This design was run with a modified .lib file in place of the original IHP SG13G2 PDK's. Gate delays, capacitances and power were changed (see the excerpt below), so these are not the results of the original IHP SG13G2. The PDK's .lef, .gds and wire RC files are unchanged.

## src/rtl/vc_tx_scheduler_if.sv

```systemverilog
// Handshake bundle between the per-class source FIFOs, the destination
// FIFO flags and vc_tx_scheduler.
interface vc_tx_scheduler_if #(
    parameter int WW = 3
);
    logic          enable;
    logic [3:0]    empty;
    logic [7:0]    dest_class;
    logic [3:0]    dst_alm_full;
    logic [WW-1:0] weight0;
    logic [WW-1:0] weight1;
    logic [WW-1:0] weight2;
    logic [WW-1:0] weight3;
    logic [3:0]    pop;
    logic          push;
    logic [1:0]    grant_idx;
    logic          busy;
    logic          idle;

    modport master (
        output enable, empty, dest_class, dst_alm_full,
        output weight0, weight1, weight2, weight3,
        input  pop, push, grant_idx, busy, idle
    );

    modport slave (
        input  enable, empty, dest_class, dst_alm_full,
        input  weight0, weight1, weight2, weight3,
        output pop, push, grant_idx, busy, idle
    );
endinterface

```

## src/rtl/vc_tx_scheduler.sv

```systemverilog
// Weighted round-robin drain of four class FIFOs into the shared output path.
// Define VC_SCHED_WRR_EN to load burst lengths from weight0..3; otherwise every burst is one pop.
module vc_tx_scheduler #(
    parameter int WW = 3
) (
    input  logic             clk,
    input  logic             reset,
    vc_tx_scheduler_if.slave sched
);
    localparam logic [1:0] ST_IDLE  = 2'd0;
    localparam logic [1:0] ST_ARB   = 2'd1;
    localparam logic [1:0] ST_BURST = 2'd2;
    localparam logic [WW-1:0] ONE_W  = WW'(1'b1);
    localparam logic [WW-1:0] ZERO_W = {WW{1'b0}};

    logic [1:0]    state_q, state_d;
    logic [1:0]    ptr_q, ptr_d;
    logic [WW-1:0] cnt_q, cnt_d;
    logic [1:0]    grant_q, grant_d;
    logic          push_q;

    logic [3:0]    elig_s;
    logic [3:0]    rot_s;
    logic [1:0]    off_s;
    logic [1:0]    pick_s;
    logic          found_s;
    logic [3:0]    pop_s;
    logic [WW-1:0] load_w_s;

    // A source is eligible when it has data and its head-of-line destination can accept it.
    always_comb begin
        elig_s = 4'b0000;
        for (int i = 0; i < 4; i++) begin
            elig_s[i] = !sched.empty[i] && !sched.dst_alm_full[sched.dest_class[2*i +: 2]];
        end
    end

    // Rotate eligibility so that bit 0 corresponds to the search start ptr_q.
    always_comb begin
        case (ptr_q)
            2'd0:    rot_s = elig_s;
            2'd1:    rot_s = {elig_s[0],   elig_s[3:1]};
            2'd2:    rot_s = {elig_s[1:0], elig_s[3:2]};
            2'd3:    rot_s = {elig_s[2:0], elig_s[3]};
            default: rot_s = elig_s;
        endcase
    end

    // First eligible offset from ptr_q.
    always_comb begin
        casez (rot_s)
            4'b???1: off_s = 2'd0;
            4'b??10: off_s = 2'd1;
            4'b?100: off_s = 2'd2;
            4'b1000: off_s = 2'd3;
            default: off_s = 2'd0;
        endcase
    end

    assign found_s = |elig_s;
    assign pick_s  = ptr_q + off_s;

`ifdef VC_SCHED_WRR_EN
    function automatic logic [WW-1:0] eff_weight(input logic [WW-1:0] w);
        logic [WW-1:0] r;
        r = (w == ZERO_W) ? ONE_W : w;
        return r;
    endfunction

    // Burst length of the candidate source.
    always_comb begin
        case (pick_s)
            2'd0:    load_w_s = eff_weight(sched.weight0);
            2'd1:    load_w_s = eff_weight(sched.weight1);
            2'd2:    load_w_s = eff_weight(sched.weight2);
            2'd3:    load_w_s = eff_weight(sched.weight3);
            default: load_w_s = ONE_W;
        endcase
    end
`else
    assign load_w_s = ONE_W;
`endif

    // Pop is combinational from state so it drops in the very cycle enable falls or an eligibility is lost.
    always_comb begin
        pop_s = 4'b0000;
        if ((state_q == ST_BURST) && sched.enable && elig_s[grant_q]) begin
            pop_s[grant_q] = 1'b1;
        end else begin
            pop_s = 4'b0000;
        end
    end

    // Scheduler next-state: disable dominates, a burst ends on its last pop or when its source stalls.
    always_comb begin
        state_d = state_q;
        ptr_d   = ptr_q;
        cnt_d   = cnt_q;
        grant_d = grant_q;
        if (!sched.enable) begin
            state_d = ST_IDLE;
            cnt_d   = ZERO_W;
        end else begin
            case (state_q)
                ST_IDLE: begin
                    state_d = ST_ARB;
                end
                ST_ARB: begin
                    if (found_s) begin
                        grant_d = pick_s;
                        cnt_d   = load_w_s;
                        state_d = ST_BURST;
                    end else begin
                        state_d = ST_ARB;
                    end
                end
                ST_BURST: begin
                    if (!elig_s[grant_q]) begin
                        state_d = ST_ARB;
                        ptr_d   = grant_q + 2'd1;
                    end else if (cnt_q <= ONE_W) begin
                        state_d = ST_ARB;
                        ptr_d   = grant_q + 2'd1;
                        cnt_d   = ZERO_W;
                    end else begin
                        cnt_d   = cnt_q - ONE_W;
                    end
                end
                default: begin
                    state_d = ST_IDLE;
                    cnt_d   = ZERO_W;
                end
            endcase
        end
    end

    // State registers; push lags pop by one cycle to match the source FIFO read latency.
    always_ff @(posedge clk) begin
        if (reset) begin
            state_q <= ST_IDLE;
            ptr_q   <= 2'd0;
            cnt_q   <= ZERO_W;
            grant_q <= 2'd0;
            push_q  <= 1'b0;
        end else begin
            state_q <= state_d;
            ptr_q   <= ptr_d;
            cnt_q   <= cnt_d;
            grant_q <= grant_d;
            push_q  <= |pop_s;
        end
    end

    assign sched.pop       = pop_s;
    assign sched.push      = push_q;
    assign sched.grant_idx = grant_q;
    assign sched.busy      = (state_q == ST_BURST);
    assign sched.idle      = (&sched.empty) && (state_q != ST_BURST);
endmodule
```

## src/flat_wrapper.sv

```systemverilog
// flat-port wrapper written by rule: the top's interface ports become plain ports
module vc_tx_scheduler_flat 
#(
    parameter int WW = 3
)
  (clk, reset, sched_enable, sched_empty, sched_dest_class, sched_dst_alm_full, sched_weight0, sched_weight1, sched_weight2, sched_weight3, sched_pop, sched_push, sched_grant_idx, sched_busy, sched_idle);
  vc_tx_scheduler_if #(.WW(WW)) sched_i ();
  input  logic clk;
  input  logic reset;
  input wire logic [$bits(sched_i.enable)-1:0] sched_enable;
  input wire logic [$bits(sched_i.empty)-1:0] sched_empty;
  input wire logic [$bits(sched_i.dest_class)-1:0] sched_dest_class;
  input wire logic [$bits(sched_i.dst_alm_full)-1:0] sched_dst_alm_full;
  input wire logic [$bits(sched_i.weight0)-1:0] sched_weight0;
  input wire logic [$bits(sched_i.weight1)-1:0] sched_weight1;
  input wire logic [$bits(sched_i.weight2)-1:0] sched_weight2;
  input wire logic [$bits(sched_i.weight3)-1:0] sched_weight3;
  output wire logic [$bits(sched_i.pop)-1:0] sched_pop;
  output wire logic [$bits(sched_i.push)-1:0] sched_push;
  output wire logic [$bits(sched_i.grant_idx)-1:0] sched_grant_idx;
  output wire logic [$bits(sched_i.busy)-1:0] sched_busy;
  output wire logic [$bits(sched_i.idle)-1:0] sched_idle;
  assign sched_i.enable = sched_enable;
  assign sched_i.empty = sched_empty;
  assign sched_i.dest_class = sched_dest_class;
  assign sched_i.dst_alm_full = sched_dst_alm_full;
  assign sched_i.weight0 = sched_weight0;
  assign sched_i.weight1 = sched_weight1;
  assign sched_i.weight2 = sched_weight2;
  assign sched_i.weight3 = sched_weight3;
  assign sched_pop = sched_i.pop;
  assign sched_push = sched_i.push;
  assign sched_grant_idx = sched_i.grant_idx;
  assign sched_busy = sched_i.busy;
  assign sched_idle = sched_i.idle;
  vc_tx_scheduler #(.WW(WW)) u_core (.clk(clk), .reset(reset), .sched(sched_i));
endmodule
```

## config.mk

```make
export PLATFORM = ihp-sg13g2
export DESIGN_NAME = vc_tx_scheduler_flat
export DESIGN_NICKNAME = d
export VERILOG_FILES = /design/src/rtl/vc_tx_scheduler_if.sv /design/src/rtl/vc_tx_scheduler.sv /design/src/flat_wrapper.sv
export SDC_FILE = /design/constraint.sdc
export NUM_CORES = 1
export LEC_CHECK = 0
export BUFFER_PORTS_ARGS = -buffer_cell sg13g2_buf_2
export CORE_MARGIN = 24
export CORE_UTILIZATION = 37
export CTS_CLUSTER_DIAMETER = 100
export DETAILED_ROUTE_END_ITERATION = 8
export GPL_TIMING_DRIVEN = 0
export LIB_FILES = /design/modified/sg13g2_stdcell_typ_1p20V_25C.lib
export PLACE_DENSITY = 0.64
export SYNTH_ARGS = -nofsm -noshare
export SYNTH_HDL_FRONTEND = slang
export SYNTH_SLANG_ARGS = --single-unit
```

## constraint.sdc

```tcl
create_clock -name clk -period 1.25 [get_ports clk]
set_input_delay 0.25 -clock clk [delete_from_list [all_inputs] [get_ports clk]]
set_output_delay 0.25 -clock clk [all_outputs]
set_load 0.01 [all_outputs]
```

## ihp-sg13g2_excerpts/config.mk

```make
# From ihp-sg13g2/config.mk (excerpt)
# A value set with ?= is a default, which the design's own settings replace.
export DONT_USE_CELLS += \
sg13g2_lgcp_1 \
sg13g2_sighold \
sg13g2_slgcp_1 \
sg13g2_dfrbp_2
export MIN_ROUTING_LAYER    ?= Metal2
export MAX_ROUTING_LAYER    ?= Metal5
```

## ihp-sg13g2_excerpts/tech.lef

```lef
# From ihp-sg13g2/lef/sg13g2_tech.lef (excerpt)
LAYER Metal2
  TYPE ROUTING ;
  DIRECTION VERTICAL ;
  PITCH 0.48 ;
  WIDTH 0.20 ;
END Metal2
LAYER Metal3
  TYPE ROUTING ;
  DIRECTION HORIZONTAL ;
  PITCH 0.42 ;
  WIDTH 0.20 ;
END Metal3
LAYER Metal4
  TYPE ROUTING ;
  DIRECTION VERTICAL ;
  PITCH 0.48 ;
  WIDTH 0.20 ;
END Metal4
LAYER Metal5
  TYPE ROUTING ;
  DIRECTION HORIZONTAL ;
  PITCH 0.42 ;
  WIDTH 0.20 ;
END Metal5
# From ihp-sg13g2/lef/sg13g2_stdcell.lef (excerpt)
SITE CoreSite
  CLASS CORE ;
  SIZE 0.48 BY 3.78 ;
END CoreSite
```

## ihp-sg13g2_excerpts/setRC.tcl

```tcl
# From ihp-sg13g2/setRC.tcl (excerpt)
# kohm/um and pF/um, for estimates until the routed wires are extracted.
set_layer_rc -layer Metal2 -resistance 2.53519E-03 -capacitance 1.69121E-04
set_layer_rc -layer Metal3 -resistance 1.54329E-03 -capacitance 1.82832E-04
set_layer_rc -layer Metal4 -resistance 6.31424E-04 -capacitance 1.66454E-04
set_layer_rc -layer Metal5 -resistance 6.84051E-04 -capacitance 8.57431E-05
set_wire_rc -signal -resistance 2.07259E-03 -capacitance 1.73072E-04
set_wire_rc -clock -resistance 2.48603E-03 -capacitance 1.44812E-04
```

## ihp-sg13g2_excerpts/modified/cells.lib

```liberty
/* Modified .lib (not the original IHP SG13G2 values) */
/* An excerpt, not the whole library; the values are the modified ones that the flow read. It holds,
   for a selection of cell families, the type with the most total area after synthesis of run 1.
   Some cells of the worst setup path after layout of run 1 are included. Delay tables are given for
   some arcs of that path, cut to the rows and columns near its slews and loads. Of an arc's
   conditions, only those that set its delay on the path are kept. Further tables are examples, with
   their first few index points only. Everything else is left out. */
/* /design/modified/sg13g2_stdcell_typ_1p20V_25C.lib (modified) */
library (sg13g2_stdcell_typ_1p20V_25C) {
  delay_model : table_lookup;
  capacitive_load_unit (1,pf);
  leakage_power_unit : "1pW";
  time_unit : "1ns";
  voltage_unit : "1V";
  input_threshold_pct_fall : 50;
  input_threshold_pct_rise : 50;
  nom_voltage : 1.2;
  output_threshold_pct_fall : 50;
  output_threshold_pct_rise : 50;
  slew_lower_threshold_pct_fall : 20;
  slew_lower_threshold_pct_rise : 20;
  slew_upper_threshold_pct_fall : 80;
  slew_upper_threshold_pct_rise : 80;
  power_lut_template (POWER_7x7ds1) {
    variable_1 : input_transition_time;
    variable_2 : total_output_net_capacitance;
  }
  lu_table_template (TIMING_DELAY_7x7ds1) {
    variable_1 : input_net_transition;
    variable_2 : total_output_net_capacitance;
  }
  power_lut_template (passive_POWER_7x1ds1) {
    variable_1 : input_transition_time;
  }
  cell (sg13g2_a21oi_1) {
    area : 9.072;
    cell_leakage_power : 278.179;
    pin (Y) {
      direction : "output";
      function : "!((A1*A2)+B1)";
      max_capacitance : 0.3;
    }
    pin (A1) {
      direction : "input";
      capacitance : 0.0039181;
      rise_capacitance : 0.0038817;
      fall_capacitance : 0.0039545;
    }
    pin (A2) {
      direction : "input";
      capacitance : 0.00396434;
      rise_capacitance : 0.00402457;
      fall_capacitance : 0.00390411;
    }
    pin (B1) {
      direction : "input";
      capacitance : 0.00374178;
      rise_capacitance : 0.00383344;
      fall_capacitance : 0.00365013;
    }
  }
  cell (sg13g2_a21oi_2) {
    area : 14.5152;
    pin (Y) {
      direction : "output";
      function : "!((A1*A2)+B1)";
      max_capacitance : 0.6;
      timing () {
        related_pin : "A1";
        timing_sense : negative_unate;
        timing_type : combinational;
        cell_rise (TIMING_DELAY_7x7ds1) {
          index_1 ("0.0186, 0.0966, 0.174");
          index_2 ("0.001, 0.0468");
          values ( \
            "0.043543, 0.18209", \
            "0.0686439, 0.215111", \
            "0.0818444, 0.242781" \
          );
        }
      }
    }
    pin (A1) {
      direction : "input";
      capacitance : 0.00755695;
      rise_capacitance : 0.00748554;
      fall_capacitance : 0.00762835;
    }
    pin (A2) {
      direction : "input";
      capacitance : 0.00790436;
      rise_capacitance : 0.00802277;
      fall_capacitance : 0.00778596;
    }
    pin (B1) {
      direction : "input";
      capacitance : 0.00733214;
      rise_capacitance : 0.00751615;
      fall_capacitance : 0.00714813;
    }
  }
  cell (sg13g2_and3_1) {
    area : 12.7008;
    cell_leakage_power : 187.727;
    pin (X) {
      direction : "output";
      function : "(A*B*C)";
      max_capacitance : 0.3;
      timing () {
        related_pin : "A";
        timing_sense : positive_unate;
        timing_type : combinational;
        cell_rise (TIMING_DELAY_7x7ds1) {
          index_1 ("0.0186, 0.0966");
          index_2 ("0.001, 0.0234");
          values ( \
            "0.0638293, 0.117511", \
            "0.086407, 0.140451" \
          );
        }
      }
    }
    pin (A) {
      direction : "input";
      capacitance : 0.00304286;
      rise_capacitance : 0.00303432;
      fall_capacitance : 0.0030514;
    }
    pin (B) {
      direction : "input";
      capacitance : 0.00301729;
      rise_capacitance : 0.00306784;
      fall_capacitance : 0.00296675;
    }
    pin (C) {
      direction : "input";
      capacitance : 0.00302698;
      rise_capacitance : 0.00309193;
      fall_capacitance : 0.00296202;
    }
  }
  cell (sg13g2_buf_4) {
    area : 14.5152;
    cell_leakage_power : 421.692;
    pin (X) {
      direction : "output";
      function : "A";
      max_capacitance : 1.2;
    }
    pin (A) {
      direction : "input";
      capacitance : 0.00444258;
      rise_capacitance : 0.00463104;
      fall_capacitance : 0.00425413;
    }
  }
  cell (sg13g2_buf_8) {
    area : 23.5872;
    pin (X) {
      direction : "output";
      function : "A";
      max_capacitance : 2.4;
      timing () {
        related_pin : "A";
        timing_sense : positive_unate;
        timing_type : combinational;
        cell_fall (TIMING_DELAY_7x7ds1) {
          index_1 ("0.0186, 0.0966");
          index_2 ("0.001, 0.1872, 0.312");
          values ( \
            "0.0548455, 0.111868, 0.142943", \
            "0.0871723, 0.145247, 0.176374" \
          );
        }
      }
    }
    pin (A) {
      direction : "input";
      capacitance : 0.0102789;
      rise_capacitance : 0.0104506;
      fall_capacitance : 0.0101073;
    }
  }
  cell (sg13g2_dfrbpq_1) {
    area : 48.9888;
    cell_leakage_power : 1276.29;
    pin (Q) {
      direction : "output";
      function : "IQ";
      max_capacitance : 0.3;
      timing () {
        related_pin : "CLK";
        timing_sense : non_unate;
        timing_type : rising_edge;
        cell_rise (TIMING_DELAY_7x7ds1) {
          index_1 ("0.0186, 0.0966, 0.174");
          index_2 ("0.001, 0.0234");
          values ( \
            "0.156312, 0.221556", \
            "0.193883, 0.259702", \
            "0.219552, 0.28525" \
          );
        }
      }
    }
    pin (CLK) {
      direction : "input";
      capacitance : 0.00335131;
      rise_capacitance : 0.00359291;
      fall_capacitance : 0.00306944;
      internal_power () {
        rise_power (passive_POWER_7x1ds1) {
          index_1 ("0.0186, 0.0966");
          values ( \
            "0.00651761, 0.00628969" \
          );
        }
      }
    }
    pin (D) {
      direction : "input";
      capacitance : 0.00171774;
      rise_capacitance : 0.00170553;
      fall_capacitance : 0.00172996;
    }
    pin (RESET_B) {
      direction : "input";
      capacitance : 0.00615486;
      rise_capacitance : 0.00616687;
      fall_capacitance : 0.00614484;
    }
    ff (IQ,IQN) {
      clear : "RESET_B'";
      clocked_on : "CLK";
      next_state : "D";
    }
  }
  cell (sg13g2_inv_1) {
    area : 5.4432;
    cell_leakage_power : 75.6038;
    pin (Y) {
      direction : "output";
      function : "!(A)";
      max_capacitance : 0.3;
      timing () {
        related_pin : "A";
        timing_sense : negative_unate;
        timing_type : combinational;
        cell_rise (TIMING_DELAY_7x7ds1) {
          index_1 ("0.0186, 0.0966");
          index_2 ("0.001, 0.0234");
          values ( \
            "0.020976, 0.0865948", \
            "0.0406301, 0.129927" \
          );
        }
      }
    }
    pin (A) {
      direction : "input";
      capacitance : 0.00301082;
      rise_capacitance : 0.00306516;
      fall_capacitance : 0.0029565;
    }
  }
  cell (sg13g2_mux2_1) {
    area : 18.144;
    cell_leakage_power : 475.434;
    pin (X) {
      direction : "output";
      function : "(!S*A0)+(S*A1)";
      max_capacitance : 0.3;
      timing () {
        related_pin : "S";
        timing_sense : negative_unate;
        timing_type : combinational;
        when : "(A0 * !A1)";
        cell_fall (TIMING_DELAY_7x7ds1) {
          index_1 ("0.0186, 0.0966");
          index_2 ("0.001, 0.0234");
          values ( \
            "0.133063, 0.196497", \
            "0.165112, 0.228477" \
          );
        }
      }
      internal_power () {
        related_pin : "S";
        rise_power (POWER_7x7ds1) {
          index_1 ("0.0186, 0.0966");
          index_2 ("0.001, 0.0234");
          values ( \
            "0.00544606, 0.00567442", \
            "0.00539126, 0.00560804" \
          );
        }
      }
    }
    pin (A0) {
      direction : "input";
      capacitance : 0.0030308;
      rise_capacitance : 0.00307708;
      fall_capacitance : 0.00298451;
    }
    pin (A1) {
      direction : "input";
      capacitance : 0.00314422;
      rise_capacitance : 0.00319032;
      fall_capacitance : 0.00309813;
    }
    pin (S) {
      direction : "input";
      capacitance : 0.00550484;
      rise_capacitance : 0.00555528;
      fall_capacitance : 0.00545439;
    }
  }
  cell (sg13g2_mux4_1) {
    area : 38.1024;
    pin (X) {
      direction : "output";
      function : "(A0*(!S0*!S1))+(A1*(S0*!S1))+(A2*(!S0*S1))+(A3*(S0*S1))";
      max_capacitance : 0.3;
      timing () {
        related_pin : "A1";
        timing_sense : positive_unate;
        timing_type : combinational;
        cell_fall (TIMING_DELAY_7x7ds1) {
          index_1 ("0.0186, 0.0966");
          index_2 ("0.001, 0.0234");
          values ( \
            "0.155313, 0.231669", \
            "0.184643, 0.261063" \
          );
        }
      }
    }
    pin (A0) {
      direction : "input";
      capacitance : 0.00303282;
      rise_capacitance : 0.00308021;
      fall_capacitance : 0.00298542;
    }
    pin (A1) {
      direction : "input";
      capacitance : 0.00300812;
      rise_capacitance : 0.0030526;
      fall_capacitance : 0.00296364;
    }
    pin (A2) {
      direction : "input";
      capacitance : 0.00303134;
      rise_capacitance : 0.00307685;
      fall_capacitance : 0.00298584;
    }
    pin (A3) {
      direction : "input";
      capacitance : 0.00309866;
      rise_capacitance : 0.0031429;
      fall_capacitance : 0.00305442;
    }
    pin (S0) {
      direction : "input";
      capacitance : 0.00899117;
      rise_capacitance : 0.0107154;
      fall_capacitance : 0.00726692;
    }
    pin (S1) {
      direction : "input";
      capacitance : 0.00546967;
      rise_capacitance : 0.0055299;
      fall_capacitance : 0.00540945;
    }
  }
  cell (sg13g2_nand2b_1) {
    area : 9.072;
    cell_leakage_power : 244.374;
    pin (Y) {
      direction : "output";
      function : "!(!A_N*B)";
      max_capacitance : 0.3;
      timing () {
        related_pin : "A_N";
        timing_sense : positive_unate;
        timing_type : combinational;
        cell_rise (TIMING_DELAY_7x7ds1) {
          index_1 ("0.0186, 0.0966, 0.174");
          index_2 ("0.001, 0.0234, 0.039");
          values ( \
            "0.051569, 0.116387, 0.159473", \
            "0.0845867, 0.14997, 0.193241", \
            "0.10541, 0.171392, 0.214594" \
          );
        }
      }
    }
    pin (A_N) {
      direction : "input";
      capacitance : 0.00237671;
      rise_capacitance : 0.00240843;
      fall_capacitance : 0.002345;
    }
    pin (B) {
      direction : "input";
      capacitance : 0.00320689;
      rise_capacitance : 0.00333233;
      fall_capacitance : 0.00308146;
    }
  }
  cell (sg13g2_nor2_1) {
    area : 7.2576;
    cell_leakage_power : 127.702;
    pin (Y) {
      direction : "output";
      function : "!(A+B)";
      max_capacitance : 0.3;
      timing () {
        related_pin : "A";
        timing_sense : negative_unate;
        timing_type : combinational;
        cell_rise (TIMING_DELAY_7x7ds1) {
          index_1 ("0.0186, 0.0966");
          index_2 ("0.001, 0.0234, 0.039");
          values ( \
            "0.0276856, 0.114125, 0.173379", \
            "0.043303, 0.134666, 0.19412" \
          );
        }
      }
      internal_power () {
        related_pin : "B";
        rise_power (POWER_7x7ds1) {
          index_1 ("0.0186, 0.0966");
          index_2 ("0.001, 0.0234, 0.039");
          values ( \
            "0.00197527, 0.00234472, 0.00234694", \
            "0.0019015, 0.00212074, 0.00215215" \
          );
        }
      }
    }
    pin (A) {
      direction : "input";
      capacitance : 0.00349678;
      rise_capacitance : 0.00346401;
      fall_capacitance : 0.00352956;
    }
    pin (B) {
      direction : "input";
      capacitance : 0.00335692;
      rise_capacitance : 0.00344169;
      fall_capacitance : 0.00327214;
    }
  }
  cell (sg13g2_o21ai_1) {
    area : 9.072;
    cell_leakage_power : 305.202;
    pin (Y) {
      direction : "output";
      function : "!((A1+A2)*B1)";
      max_capacitance : 0.3;
      timing () {
        related_pin : "A1";
        timing_sense : negative_unate;
        timing_type : combinational;
        cell_rise (TIMING_DELAY_7x7ds1) {
          index_1 ("0.0186, 0.0966");
          index_2 ("0.001, 0.0234");
          values ( \
            "0.0534732, 0.178902", \
            "0.0762786, 0.204826" \
          );
        }
      }
    }
    pin (A1) {
      direction : "input";
      capacitance : 0.00310183;
      rise_capacitance : 0.00318705;
      fall_capacitance : 0.00301661;
    }
    pin (A2) {
      direction : "input";
      capacitance : 0.00307335;
      rise_capacitance : 0.00324534;
      fall_capacitance : 0.00290137;
    }
    pin (B1) {
      direction : "input";
      capacitance : 0.00295286;
      rise_capacitance : 0.00303565;
      fall_capacitance : 0.00287007;
    }
  }
  cell (sg13g2_or2_1) {
    area : 9.072;
    cell_leakage_power : 178.087;
    pin (X) {
      direction : "output";
      function : "(A+B)";
      max_capacitance : 0.3;
      timing () {
        related_pin : "A";
        timing_sense : positive_unate;
        timing_type : combinational;
        cell_rise (TIMING_DELAY_7x7ds1) {
          index_1 ("0.0186, 0.0966, 0.174");
          index_2 ("0.001, 0.0234");
          values ( \
            "0.042275, 0.0917557", \
            "0.0701478, 0.120021", \
            "0.0881227, 0.138648" \
          );
        }
      }
    }
    pin (A) {
      direction : "input";
      capacitance : 0.00316;
      rise_capacitance : 0.0031479;
      fall_capacitance : 0.00317208;
    }
    pin (B) {
      direction : "input";
      capacitance : 0.00294031;
      rise_capacitance : 0.00300667;
      fall_capacitance : 0.00287395;
    }
  }
  cell (sg13g2_tiehi) {
    area : 7.2576;
    cell_leakage_power : 113.81;
    pin (L_HI) {
      direction : "output";
      function : "1";
    }
  }
  cell (sg13g2_xnor2_1) {
    area : 14.5152;
    cell_leakage_power : 272.674;
    pin (Y) {
      direction : "output";
      function : "!(A^B)";
      max_capacitance : 0.3;
      timing () {
        related_pin : "A";
        timing_sense : non_unate;
        timing_type : combinational;
        cell_rise (TIMING_DELAY_7x7ds1) {
          index_1 ("0.0186, 0.0966");
          index_2 ("0.001, 0.0234, 0.039");
          values ( \
            "0.0397092, 0.136083, 0.201733", \
            "0.0598146, 0.159566, 0.225482" \
          );
        }
      }
    }
    pin (A) {
      direction : "input";
      capacitance : 0.00539692;
      rise_capacitance : 0.00542878;
      fall_capacitance : 0.00536506;
    }
    pin (B) {
      direction : "input";
      capacitance : 0.00488478;
      rise_capacitance : 0.00490523;
      fall_capacitance : 0.00486433;
    }
  }
}
```

Results with the modified .lib:
; ---- Yosys cells after proc, flatten, opt, wreduce, memory -nomap -nowiden
; Index checks and enable logic that the tools add are counted.
[word_totals]
ff_bits = 10
latch_bits = 0
mem_bits_rw = 0
rom_bits = 0
input_bits = 31
output_inout_bits = 9
mem_count = 0
[classes]
add_sub_neg = 3
multipliers = 0
div = 0
order_cmp = 7
n_eq_ne = 13
n_shift = 0
muxes = 25
bitwise_logic = 2
n_reduce_logical = 25
[ops]
columns = cell, n
row1 = 4-bit one-hot mux with 4 select lines, 1
row2 = 2-bit by 3-bit less-than comparator with 1-bit output (second input constant), 5
row3 = 2-bit one-hot mux with 3 select lines, 2
row4 = 1-bit binary-select mux with 2-bit select, 5
row5 = 2-bit two-way mux, 5
row6 = 3-bit two-way mux, 3
row7 = 3-bit one-hot mux with 3 select lines, 1
row8 = 3-bit AND reduction, 3
row9 = 2-bit equality test (second input constant), 4
row10 = 1-bit logical AND, 8
row11 = 1-bit logical NOT, 8
row12 = 4-bit OR reduction, 2
row13 = 1-bit two-way mux, 6
row14 = 2-bit by 1-bit equality test with 1-bit output (second input constant), 2
row15 = 4-bit equality test (second input constant), 1
row16 = 2-bit logical NOT, 2
row17 = 4-bit two-way mux, 1
row18 = 2-bit by 1-bit != test with 1-bit output (second input constant), 2
row19 = 2-bit != test (second input constant), 2
row20 = 4-bit AND reduction, 1
row21 = 3-bit equality test (second input constant), 1
row22 = 3-bit by 1-bit less-or-equal comparator with 1-bit output (second input constant), 1
row23 = 3-bit != test (second input constant), 1
row24 = 3-bit by 1-bit subtractor with 3-bit output (second input constant), 1
row25 = other kinds (6), 7

; ---- Logic depth before layout (Yosys ltp)
; Gate-level depths: netlist of run 1.
[depth]
depth_word = 9
mapped_depth = 8
depth_no_buf = 7

; ---- Worst setup path after synthesis of run 1
; OpenSTA, ideal clock, no wires.
[synth_timing]
kind = in2reg
from = input sched_dest_class[1]
to = register u_core.ptr_q[1]
arrival_ns = 1.126
required_ns = 1.133
setup_slack_ns = 0.007
cell_stages = 8
path_buffers = 1
path_cell_list = mux2_1 -> nor3_2 -> a21o_1 -> buf_4 -> mux4_1 -> a21oi_2 -> mux2_1 -> nor2_1
[synth_between]
elab_chain_len = 8
word_cells_on_any_way = 9
classes_between = 1 x eq/ne / 5 x mux / 3 x reduce/logical
[synth_rtl]
columns = element, line_no
row1 = start: declaration, flat_wrapper.sv:12  ; input wire logic [$bits(sched_i.dest_class)-1:0] sched_dest_class;
row2 = 1-bit binary-select mux with 2-bit select *, vc_tx_scheduler.sv:34  ; elig_s[i] = !sched.empty[i] && !sched.dst_alm_full[sched.dest_class[2*i +: 2]];
row3 = 1-bit two-way mux (not written as such) *, vc_tx_scheduler.sv:34
row4 = 1-bit logical NOT *, vc_tx_scheduler.sv:34
row5 = 1-bit logical AND *, vc_tx_scheduler.sv:34
row6 = 1-bit binary-select mux with 2-bit select *, vc_tx_scheduler.sv:118  ; if (!elig_s[grant_q]) begin
row7 = 1-bit two-way mux (not written as such) *, vc_tx_scheduler.sv:118
row8 = 2-bit != test (no line), n/a
row9 = 3-bit AND reduction (no line), n/a
row10 = end signal: assignment, vc_tx_scheduler.sv:147  ; ptr_q <= ptr_d;
row11 = end: declaration, vc_tx_scheduler.sv:17  ; logic [1:0] ptr_q, ptr_d;
; Every way passes the cells marked *; elsewhere a longest branch is shown, timed or not. The select of a mux whose other input is x is not followed.
; A chain may end at the register's enable or synchronous reset.

; ---- Final worst setup path of run 1
; Same ends and word-level chain as after synthesis.

; ---- The excerpt's cells in the synthesized netlist of run 1
[synth_cells_by_type]
columns = cell, n, total_area_um2
row1 = dfrbpq_1, 10, 489.9
row2 = mux2_1, 7, 127.0
row3 = nor2_1, 15, 108.9
row4 = o21ai_1, 11, 99.8
row5 = a21oi_1, 8, 72.6
row6 = inv_1, 10, 54.4
row7 = nand2b_1, 5, 45.4
row8 = and3_1, 3, 38.1
row9 = mux4_1, 1, 38.1
row10 = or2_1, 3, 27.2
row11 = a21oi_2, 1, 14.5
row12 = buf_4, 1, 14.5
row13 = xnor2_1, 1, 14.5
row14 = tiehi, 1, 7.3
row15 = types not in the excerpt (14), 35, 370.1
row16 = total, 112, 1522.2

; ---- Worst setup path after layout of run 1, arc by arc
; With extracted wires. A load is pins plus wire; the timer also models wire resistance, so a delay can differ from the table's value at that load.
[layout_path_start]
kind = in2reg
port_arrival_ns = 0.2500
[layout_path_arcs]
columns = cell, pins, edge_in_out, wire_delay_in_ns, in_slew_ns, fanout, load_cap_pF, arc_delay_ns, t_out_ns
row1 = buf_8, A to X, fall to fall, 0.0002, 0.0004, 3, 0.0153, 0.0516, 0.3019
row2 = mux2_1, S to X, fall to rise, 0.0002, 0.0179, 1, 0.0072, 0.1292, 0.4312
row3 = nor3_2, C to Y, rise to fall, 0.0000, 0.0448, 1, 0.0038, 0.0217, 0.4530
row4 = a21o_1, B1 to X, fall to fall, 0.0000, 0.0156, 1, 0.0107, 0.1191, 0.5721
row5 = buf_8, A to X, fall to fall, 0.0001, 0.0495, 6, 0.0313, 0.0767, 0.6489
row6 = mux4_1, A1 to X, fall to fall, 0.0010, 0.0240, 1, 0.0111, 0.1918, 0.8416
row7 = buf_8, A to X, fall to fall, 0.0001, 0.0599, 8, 0.0429, 0.0845, 0.9262
row8 = a21oi_2, A1 to Y, fall to rise, 0.0008, 0.0276, 3, 0.0154, 0.0900, 1.0170
row9 = mux2_1, S to X, rise to fall, 0.0003, 0.0942, 1, 0.0045, 0.1740, 1.1912
row10 = nor2_1, A to Y, fall to rise, 0.0000, 0.0376, 1, 0.0043, 0.0443, 1.2356
[layout_path_end]
arrival_ns = 1.2356
required_ns = 1.2874
setup_slack_ns = 0.0517

Results with the modified .lib:
==> impl_metrics.tcl, run 1 <==
set metrics [dict create \
    status "complete, no violations" \
    die_y_um 112 \
    metal4_length_um 147 \
    num_antenna_cells 0 \
    num_vias 937 \
    drtIter0Drc 67 \
    hold_class "in -> reg" \
    seq_area_frac_synth_pct 32.2 \
    dieArea_mm2 0.0126 \
    wl_metal2_um 2350 \
    rows 16 \
    yosysTopAreaCellShare_pct 32.2 \
    place_congestion 0.491 \
    min_period_over_period_pct 95.9 \
    worst_pin_slew_ns 0.239 \
    grt_use_total_pct 4.28 \
    worstPathCellList "buf_8 -> mux2_1 -> nor3_2 -> a21o_1 -> buf_8 -> mux4_1 -> buf_8 -> a21oi_2 -> mux2_1 -> nor2_1" \
    cts.clk_slew.worst_paths_ns 0.07 \
    drive_gt1_share_pct 27.5 \
    rsz0062_at_grt "no" \
    area_delta_synth_final_pct 31.0 \
    yosys_warnings 1 \
    syn_area_mm2 0.00152 \
    path_class "in -> reg" \
    swShare_pct 30.5 \
    core_area_mm2 0.00386 \
    route.metal3.wl_um 1380 \
    grt_overflow_total 0 \
    drv_fanout 0 \
    h-tree-depth 1 \
    cts_max_path_buffers 2 \
    drv_cap 0 \
    maxSlewViolCount 0 \
    die_x_um 112 \
    ir_drop_mv 5.86 \
    via_per_inst 5.86 \
    crit_family "multiplexers" \
    numCtsBuffers 3 \
    crit_path_start_kind "input pin" \
    p_clk_share_pct 24.1 \
    ys.flop_type "dfrbpq_1" \
    tns_ns 0 \
    critPathRequiredTime_ns 1.29 \
    drc 0 \
    period_needed_ns 1.20 \
    cp_slowest_stage_delay_ns 0.19 \
    drt-total-wl_um 3880 \
    nFillCells 235 \
    crit_top_cell "buf_8" \
    fin_util_pct 51.6 \
    power.leakage_nw 242 \
    fin_skew_ns 0.0113 \
    syn_area_per_cell_um2 13.6 \
    nets 193 \
    max-slew-margin-rel_pct 90.5 \
    grt_max_degree 9 \
    dp_slack_ns -0.185 \
    finalHoldViolCount 0 \
    antenna_left 0 \
    endpoint_kind "flop" \
    p_comb_share_pct 27.5 \
    p_per_area_mw_per_mm2 271 \
    cts_tree "built" \
    clk_latency_ns 0.15 \
    syn_inst 112 \
    wl_per_cell_um 24.2 \
    p_seq_share_pct 48.4 \
    grt_pass1_vias 885 \
    portBuffers 27 \
    cts-root-buf "buf_2" \
    power.switching_mw 0.165 \
    setup_viol 0 \
    cp_max_fo 8 \
    synth_cell_type_count 28 \
    dpl.hpwl_um 3090 \
    path_buf_inv 3 \
    worst_slack_ns 0.0517 \
    synth_common_cells "15 x nor2_1, 11 x o21ai_1, 10 x dfrbpq_1, 10 x inv_1, 8 x a21oi_1" \
    clock.fmax_mhz 835 \
    arrival_ns 1.24 \
    tap-cell-count 0 \
    synth.area.top_cells "dfrbpq_1 32%, mux2_1 8.3%, nor2_1 7.2%" \
    critPathSlowestCell "mux4_1" \
    power.internal_mw 0.375 \
    ys_ff_latch 10 \
    grt_pass1_wl_um 5950 \
    antenna_found_initial 0 \
    synth_top_cell_by_area "dfrbpq_1" \
    synth.most_common_cell "nor2_1" \
    clock_sinks 10 \
    ios 40 \
    initial_core_util_pct 39.4 \
    drtPass1Iterations 4 \
]
[worst paths after layout]
kind / from / end / slack, ns / depth (start not counted)
hold / removal: reset / u_core.ptr_q[1] / 0.23 / 2
setup reg to reg: u_core.sched.grant_idx[1] / u_core.ptr_q[1] / 0.08 / 6
setup / recovery: sched_dest_class[1] / u_core.ptr_q[1] / 0.05 / 10
hold reg to reg: u_core.cnt_q[2] / u_core.cnt_q[2] / 0.30 / 2
[placed cells by master (no fill, tap or decap), types with 2 or more instances in the layout]
cell type	instances
buf_2	30
nor2_1	14
o21ai_1	11
dfrbpq_1	10
tiehi	10
inv_1	9
buf_1	8
a21oi_1	8
mux2_1	7
nand2b_1	5
nor3_1	5
nor3_2	4
nand4_1	4
nor2b_1	3
and3_1	3
buf_8	3
a221oi_1	3
nand2_1	3
nand3_1	3
nor4_1	2
or2_1	2
[flip-flops by register name, summed over array words and instances, names as in the netlist]
register and count:
u_core.sched.grant_idx 2, u_core.cnt_q 3, u_core.state_q 2, u_core.ptr_q 2, u_core.sched.push 1
[stage by stage]
stage                     power [mW]  hold WS (ns)  cell area, um^2  cells
after global routing           0.576         0.222             1990    160
final                          0.540         0.227             1990    160
after detailed placement       0.390         0.285             1840    149
after CTS                      0.531         0.226             1900    153
after global placement         0.384         0.282             1830    148
after floorplan                0.338         0.258             1590    121
[final cells by class]
type	count	area, um^2	share of cell area (%)
Clock buffer	3	27.2	1.36
Multi-Input combinational cell	89	974	48.9
Sequential cell	10	490	24.6
Tie cell	10	72.6	3.64
Timing Repair Buffer	36	343	17.2
Inverter	10	56.2	2.82
Buffer	2	30.8	1.55
[cells by family (layout without fill, tap and decap cells)]
group / after synthesis / after routing / share of synthesized area [%]
and+or+nand+nor: 54 / 54 / 33.0
AOI/OAI and AO/OA: 26 / 26 / 17.5
buffers and inverters: 12 / 51 / 5.01
DFF: 10 / 10 / 32.2
muxes: 8 / 8 / 10.8
other: 1 / 10 / 0.477
xor gates and xnor gates: 1 / 1 / 0.954
[per-layer routing]
layer | GRT usage [%] | share of wire [%] | up-vias
Metal5 | 0 | 0 | -
Metal4 | 0 | 3.8 | 0
Metal3 | 5.62 | 36 | 27
Metal2 | 12.3 | 61 | 415
Metal1 | - | - | 495
[repair_timing]
item | CTS | global route
setup buffers | 1 | 7
hold buffers | 0 | 0
resized for setup | 2 | 8
setup endpoints to repair | 6 | 8
pin swaps | 0 | 4
[power by group through the flow]
stage                     Combinational (mW)  Clock, mW  Sequential, mW
after global placement                 0.119          0           0.265
after CTS                              0.132      0.137           0.261
after floorplan                       0.0731          0           0.265
after detailed placement               0.124          0           0.266
after global routing                   0.163      0.151           0.261
final                                  0.148      0.130           0.261
Note: power is estimated with default switching activity, not from simulation.
==> run 2, diff against run 1 <==
--- a/config.mk
+++ b/config.mk
@@ -6,13 +6,13 @@
 export NUM_CORES = 1
 export LEC_CHECK = 0
 export BUFFER_PORTS_ARGS = -buffer_cell sg13g2_buf_2
-export CORE_MARGIN = 24
-export CORE_UTILIZATION = 37
+export CORE_AREA = 24 24 87 90
 export CTS_CLUSTER_DIAMETER = 100
 export DETAILED_ROUTE_END_ITERATION = 8
+export DIE_AREA = 0 0 111 114
 export GPL_TIMING_DRIVEN = 0
 export LIB_FILES = /design/modified/sg13g2_stdcell_typ_1p20V_25C.lib
-export PLACE_DENSITY = 0.64
+export PLACE_DENSITY = 0.67
 export SYNTH_ARGS = -nofsm -noshare
 export SYNTH_HDL_FRONTEND = slang
 export SYNTH_SLANG_ARGS = --single-unit
Results with the modified .lib:
==> impl_metrics.tcl, run 2 (synthesized netlist as in run 1, its figures left out) <==
set metrics [dict create \
    status "complete, no violations" \
    via_per_inst 5.84 \
    ff_latch_area_um2 490 \
    arrival_ns 1.25 \
    holdPathStages 2 \
    grt_pass1_wl_um 5610 \
    largest_reg_flops 3 \
    die_y_um 114 \
    dieArea_mm2 0.0127 \
    endpoint_kind "flop" \
    drtIter0Drc 62 \
    fin_area_mm2 0.00200 \
    num_vias 946 \
    grt_overflow_total 0 \
    cts_max_path_buffers 2 \
    power_mw 0.534 \
    final_common_cell "buf_2" \
    tap-cell-count 0 \
    reg2reg_depth 5 \
    place_area_mm2 0.00184 \
    min_delay_worst_endpoint "u_core.ptr_q[1]" \
    rsz0062_at_grt "yes" \
    clk_latency_ns 0.15 \
    place_congestion 0.500 \
    wl_per_cell_um 22.9 \
    crit-reg2reg-capture "u_core.ptr_q[1]" \
    path_class "in -> reg" \
    cts-root-buf "buf_2" \
    finalHoldViolCount 0 \
    dp.cells 149 \
    clock_sinks 10 \
    top_register "u_core.cnt_q" \
    setup_viol 0 \
    max-slew-margin-rel_pct 92.9 \
    rows 16 \
    dpl.hpwl_um 2970 \
    drv_cap 0 \
    p_per_area_mw_per_mm2 267 \
    clock.fmax_mhz 824 \
    num_antenna_cells 0 \
    hold_start "reset" \
    drt-total-wl_um 3720 \
    core_area_mm2 0.00380 \
    hold_class "in -> reg" \
    drtPass1Iterations 4 \
    cts_tree "built" \
    cp_max_fo 6 \
    critPathRequiredTime_ns 1.28 \
    multi_input_area_um2 960 \
    maxSlewViolCount 0 \
    die_x_um 111 \
    antenna_found_initial 0 \
    ir_drop_mv 1.51 \
    ios 40 \
    final_cells 162 \
    grt_max_degree 9 \
    drive_gt1_share_pct 25.9 \
    nFillCells 243 \
    grt_pass1_vias 902 \
    worst_pin_slew_ns 0.178 \
    nets 195 \
    drc 0 \
    rrSetupSlack_ns 0.10 \
    cts_hold_buf 0 \
    crit_path_start_kind "input pin" \
    drv_fanout 0 \
    numCtsBuffers 3 \
    h-tree-depth 1 \
    power.leakage_nw 229 \
    grt_use_total_pct 4.00 \
    fin_skew_ns 0.00370 \
    period_needed_ns 1.21 \
    initial_core_util_pct 40.0 \
    rr_startpoint "u_core.sched.grant_idx[1]" \
    area_delta_synth_final_pct 31.5 \
    cts.clk_slew.worst_paths_ns 0.06 \
    antenna_left 0 \
    portBuffers 27 \
    hold_ws_ns 0.230 \
    min_period_over_period_pct 97.0 \
    mostFrequentLayoutCells "32 x buf_2, 14 x nor2_1, 11 x o21ai_1" \
]
==> run 2: changes by cell type in the layout (fill, tap and decap cells not counted), sizes merged <==
cell,before,now
buf,41,43
==> run 2: what timing repair did <==
action / 4_1_cts / 5_1_grt
pin swaps: 0 / 4
resized for setup: 2 / 6
setup buffers: 3 / 7
setup endpoints to repair: 5 / 10
==> run 2: layout make-up <==
class,instances,area share (%)
sequential,10,24.5
buffer,2,1.54
tie,10,3.63
timing repair buffer,38,18.3
multi-input combinational,89,48.0
inverter,10,2.72
clock buffer,3,1.36
==> run 2: power by group <==
part | switching (mW) | internal (mW)
Sequential | 0.00364 | 0.258
Clock | 0.0743 | 0.0524
Combinational | 0.0811 | 0.0648
Total | 0.159 | 0.375
==> run 2: how the worst max path moves through the flow <==
stage	end	start	depth (start not counted)
finish	u_core.ptr_q[1]	sched_dest_class[1]	9
global route	u_core.ptr_q[1]	sched_dest_class[1]	9
CTS	sched_pop[0]	u_core.state_q[0]	7
detailed placement	u_core.ptr_q[1]	sched_dest_class[1]	9
global placement	u_core.ptr_q[1]	sched_dest_class[1]	9
floorplan	u_core.ptr_q[1]	sched_dest_class[1]	8
==> run 2: worst max-delay path: stages <==
cell and delay, ns:
buf_16 0.05, mux2_1 0.13, nor3_2 0.02, a21o_1 0.12, buf_8 0.07, mux4_1 0.24, a21oi_2 0.13, mux2_1 0.17
nor2_1 0.04
==> run 2: routing by layer <==
layer | vias up | track usage [%] | wire [um]
Metal1 | 500 | - | -
Metal2 | 426 | 10.8 | 2190
Metal3 | 20 | 5.85 | 1460
Metal4 | 0 | 0 | 62
Metal5 | - | 0 | 0
==> run 2: metrics by stage <==
step	worst slack [ns]	utilization [%]	setup TNS, ns
after floorplan	0.00691	-	0
after global placement	-0.148	48.2	-0.544
after detailed placement	-0.172	48.4	-0.753
after CTS	0.0290	49.9	0
after global routing	-0.00851	52.6	-0.00851
final	0.0371	52.6	0
==> run 3, diff against run 2 <==
==> constraint.sdc (replaced) <==
create_clock -name clk -period 1.1 [get_ports clk]
set_input_delay 0.165 -clock clk [delete_from_list [all_inputs] [get_ports clk]]
set_output_delay 0.165 -clock clk [all_outputs]
set_load 0.01 [all_outputs]
Results with the modified .lib:
==> impl_metrics.tcl, run 3 (synthesized netlist as in run 1, its figures left out) <==
set metrics [dict create \
    ios 40 \
    drtIter0Drc 83 \
    crit_path_start_kind "input pin" \
    grt_use_total_pct 4.25 \
    portBuffers 27 \
    period_needed_ns 1.11 \
    power.leakage_nw 219 \
    final_common_cell "buf_2" \
    hold_ws_ns 0.145 \
    hold_class "in -> reg" \
    place_congestion 0.497 \
    cts.clk_slew.worst_paths_ns 0.06 \
    metal4_length_um 120 \
    power.internal_mw 0.436 \
    initial_core_util_pct 40.0 \
    drive_gt1_share_pct 30.1 \
    rsz0062_at_grt "yes" \
    setup_viol 1 \
    p_seq_share_pct 47.7 \
    fin_skew_ns 0.00110 \
    drv_fanout 0 \
    critPathRequiredTime_ns 1.13 \
    status "complete, but fails checks" \
    dpl.hpwl_um 2940 \
    grt_overflow_total 0 \
    numCtsBuffers 3 \
    clk_latency_ns 0.15 \
    mostFrequentLayoutCells "31 x buf_2, 14 x nor2_1, 13 x buf_1" \
    dp.cells 149 \
    endpoint_kind "flop" \
    cts_max_path_buffers 2 \
    num_vias 971 \
    grt_max_degree 9 \
    tap-cell-count 0 \
    top_register "u_core.cnt_q" \
    drt-total-wl_um 3910 \
    power.switching_mw 0.187 \
    swShare_pct 30.1 \
    drc 0 \
    drtPass1Iterations 4 \
    drv_cap 0 \
    h-tree-depth 1 \
    worst_slack_ns -0.00680 \
    cts_hold_buf 0 \
    worst_pin_slew_ns 0.168 \
    wl_per_cell_um 23.6 \
    die_x_um 111 \
    p_clk_share_pct 23.7 \
    antenna_found_initial 0 \
    via_per_inst 5.85 \
    antenna_left 0 \
    clock.fmax_mhz 904 \
    cts-root-buf "buf_2" \
    min_period_over_period_pct 101 \
    p_comb_share_pct 28.7 \
    cp_max_fo 4 \
    final_cells 166 \
    dieArea_mm2 0.0127 \
    p_per_area_mw_per_mm2 296 \
    grt_pass1_vias 952 \
    area_delta_synth_final_pct 38.1 \
    max-slew-margin-rel_pct 93.3 \
    core_area_mm2 0.00380 \
    die_y_um 114 \
    clock_sinks 10 \
    num_antenna_cells 0 \
    arrival_ns 1.14 \
    route.metal3.wl_um 1430 \
    finalHoldViolCount 0 \
    rows 16 \
    nets 199 \
    path_class "in -> reg" \
    ir_drop_mv 3.22 \
    grt_pass1_wl_um 6030 \
    wl_metal2_um 2360 \
    largest_reg_flops 3 \
    maxSlewViolCount 0 \
    violations "negative setup slack" \
    cts_tree "built" \
]
[run 3: changes by cell type in the layout (fill, tap and decap cells not counted), sizes merged]
cell	delta
buf	+4
[run 3: final timing paths]
check | end | slack [ns] | start | cells past startpoint
worst max-delay path | u_core.ptr_q[1] | -0.007 | sched_dest_class[5] | 9
worst max register to register | u_core.ptr_q[1] | 0.03 | u_core.sched.grant_idx[1] | 6
worst min register to register | u_core.cnt_q[2] | 0.30 | u_core.cnt_q[2] | 2
worst min-delay path | u_core.ptr_q[1] | 0.14 | reset | 2
[run 3: final cells by class]
class | count | area (um^2)
multi-input cells | 89 | 991
clock buffers | 3 | 27.2
inverters | 10 | 56.2
flip-flops and latches | 10 | 494
repair buffers | 43 | 455
tie cells | 10 | 72.6
fillers | 232 | 1700
plain buffers | 1 | 7.26
[run 3: repair_timing]
action                                  4_1_cts  5_1_grt
pin swaps                                     3        5
setup buffers                                 5       10
resized for setup                             9       11
endpoints found under the setup margin        8       11
[run 3: through the flow]
step           instance area, um^2   TNS (ns)  setup WS, ns  power [mW]  util, %
6_report                      2100   -0.00680      -0.00680       0.623     55.3
5_1_grt                       2100    -0.0830       -0.0412       0.668     55.3
4_1_cts                       1970  -0.000910     -0.000910       0.609     51.8
3_5_place_dp                  1840      -1.15        -0.226       0.440     48.4
3_3_place_gp                  1830      -1.11        -0.213       0.434     48.2
2_1_floorplan                 1590    -0.0751       -0.0581       0.384        -
[run 3: power groups by stage]
| stage | Clock [mW] | Sequential, mW | Combinational, mW |
|---|---|---|---|
| floorplan | 0 | 0.301 | 0.0830 |
| finish | 0.147 | 0.297 | 0.179 |
| CTS | 0.155 | 0.297 | 0.157 |
| global placement | 0 | 0.301 | 0.133 |
| global route | 0.175 | 0.297 | 0.196 |
| detailed placement | 0 | 0.302 | 0.138 |
[run 3: critical path, cell delays in order]
cell and delay [ns]:
buf_16 0.05, mux2_1 0.13, nor3_2 0.02, a21o_2 0.15, mux4_1 0.20, buf_2 0.08
a21oi_2 0.11, mux2_1 0.18, nor2_1 0.04
[run 3: routing by layer]
metal   track usage, %  up-vias  share of wire (%)
Metal1               -      511                  -
Metal2            11.9      423                 60
Metal3            5.91       35                 37
Metal4               0        2                3.1
Metal5               0        -              0.077
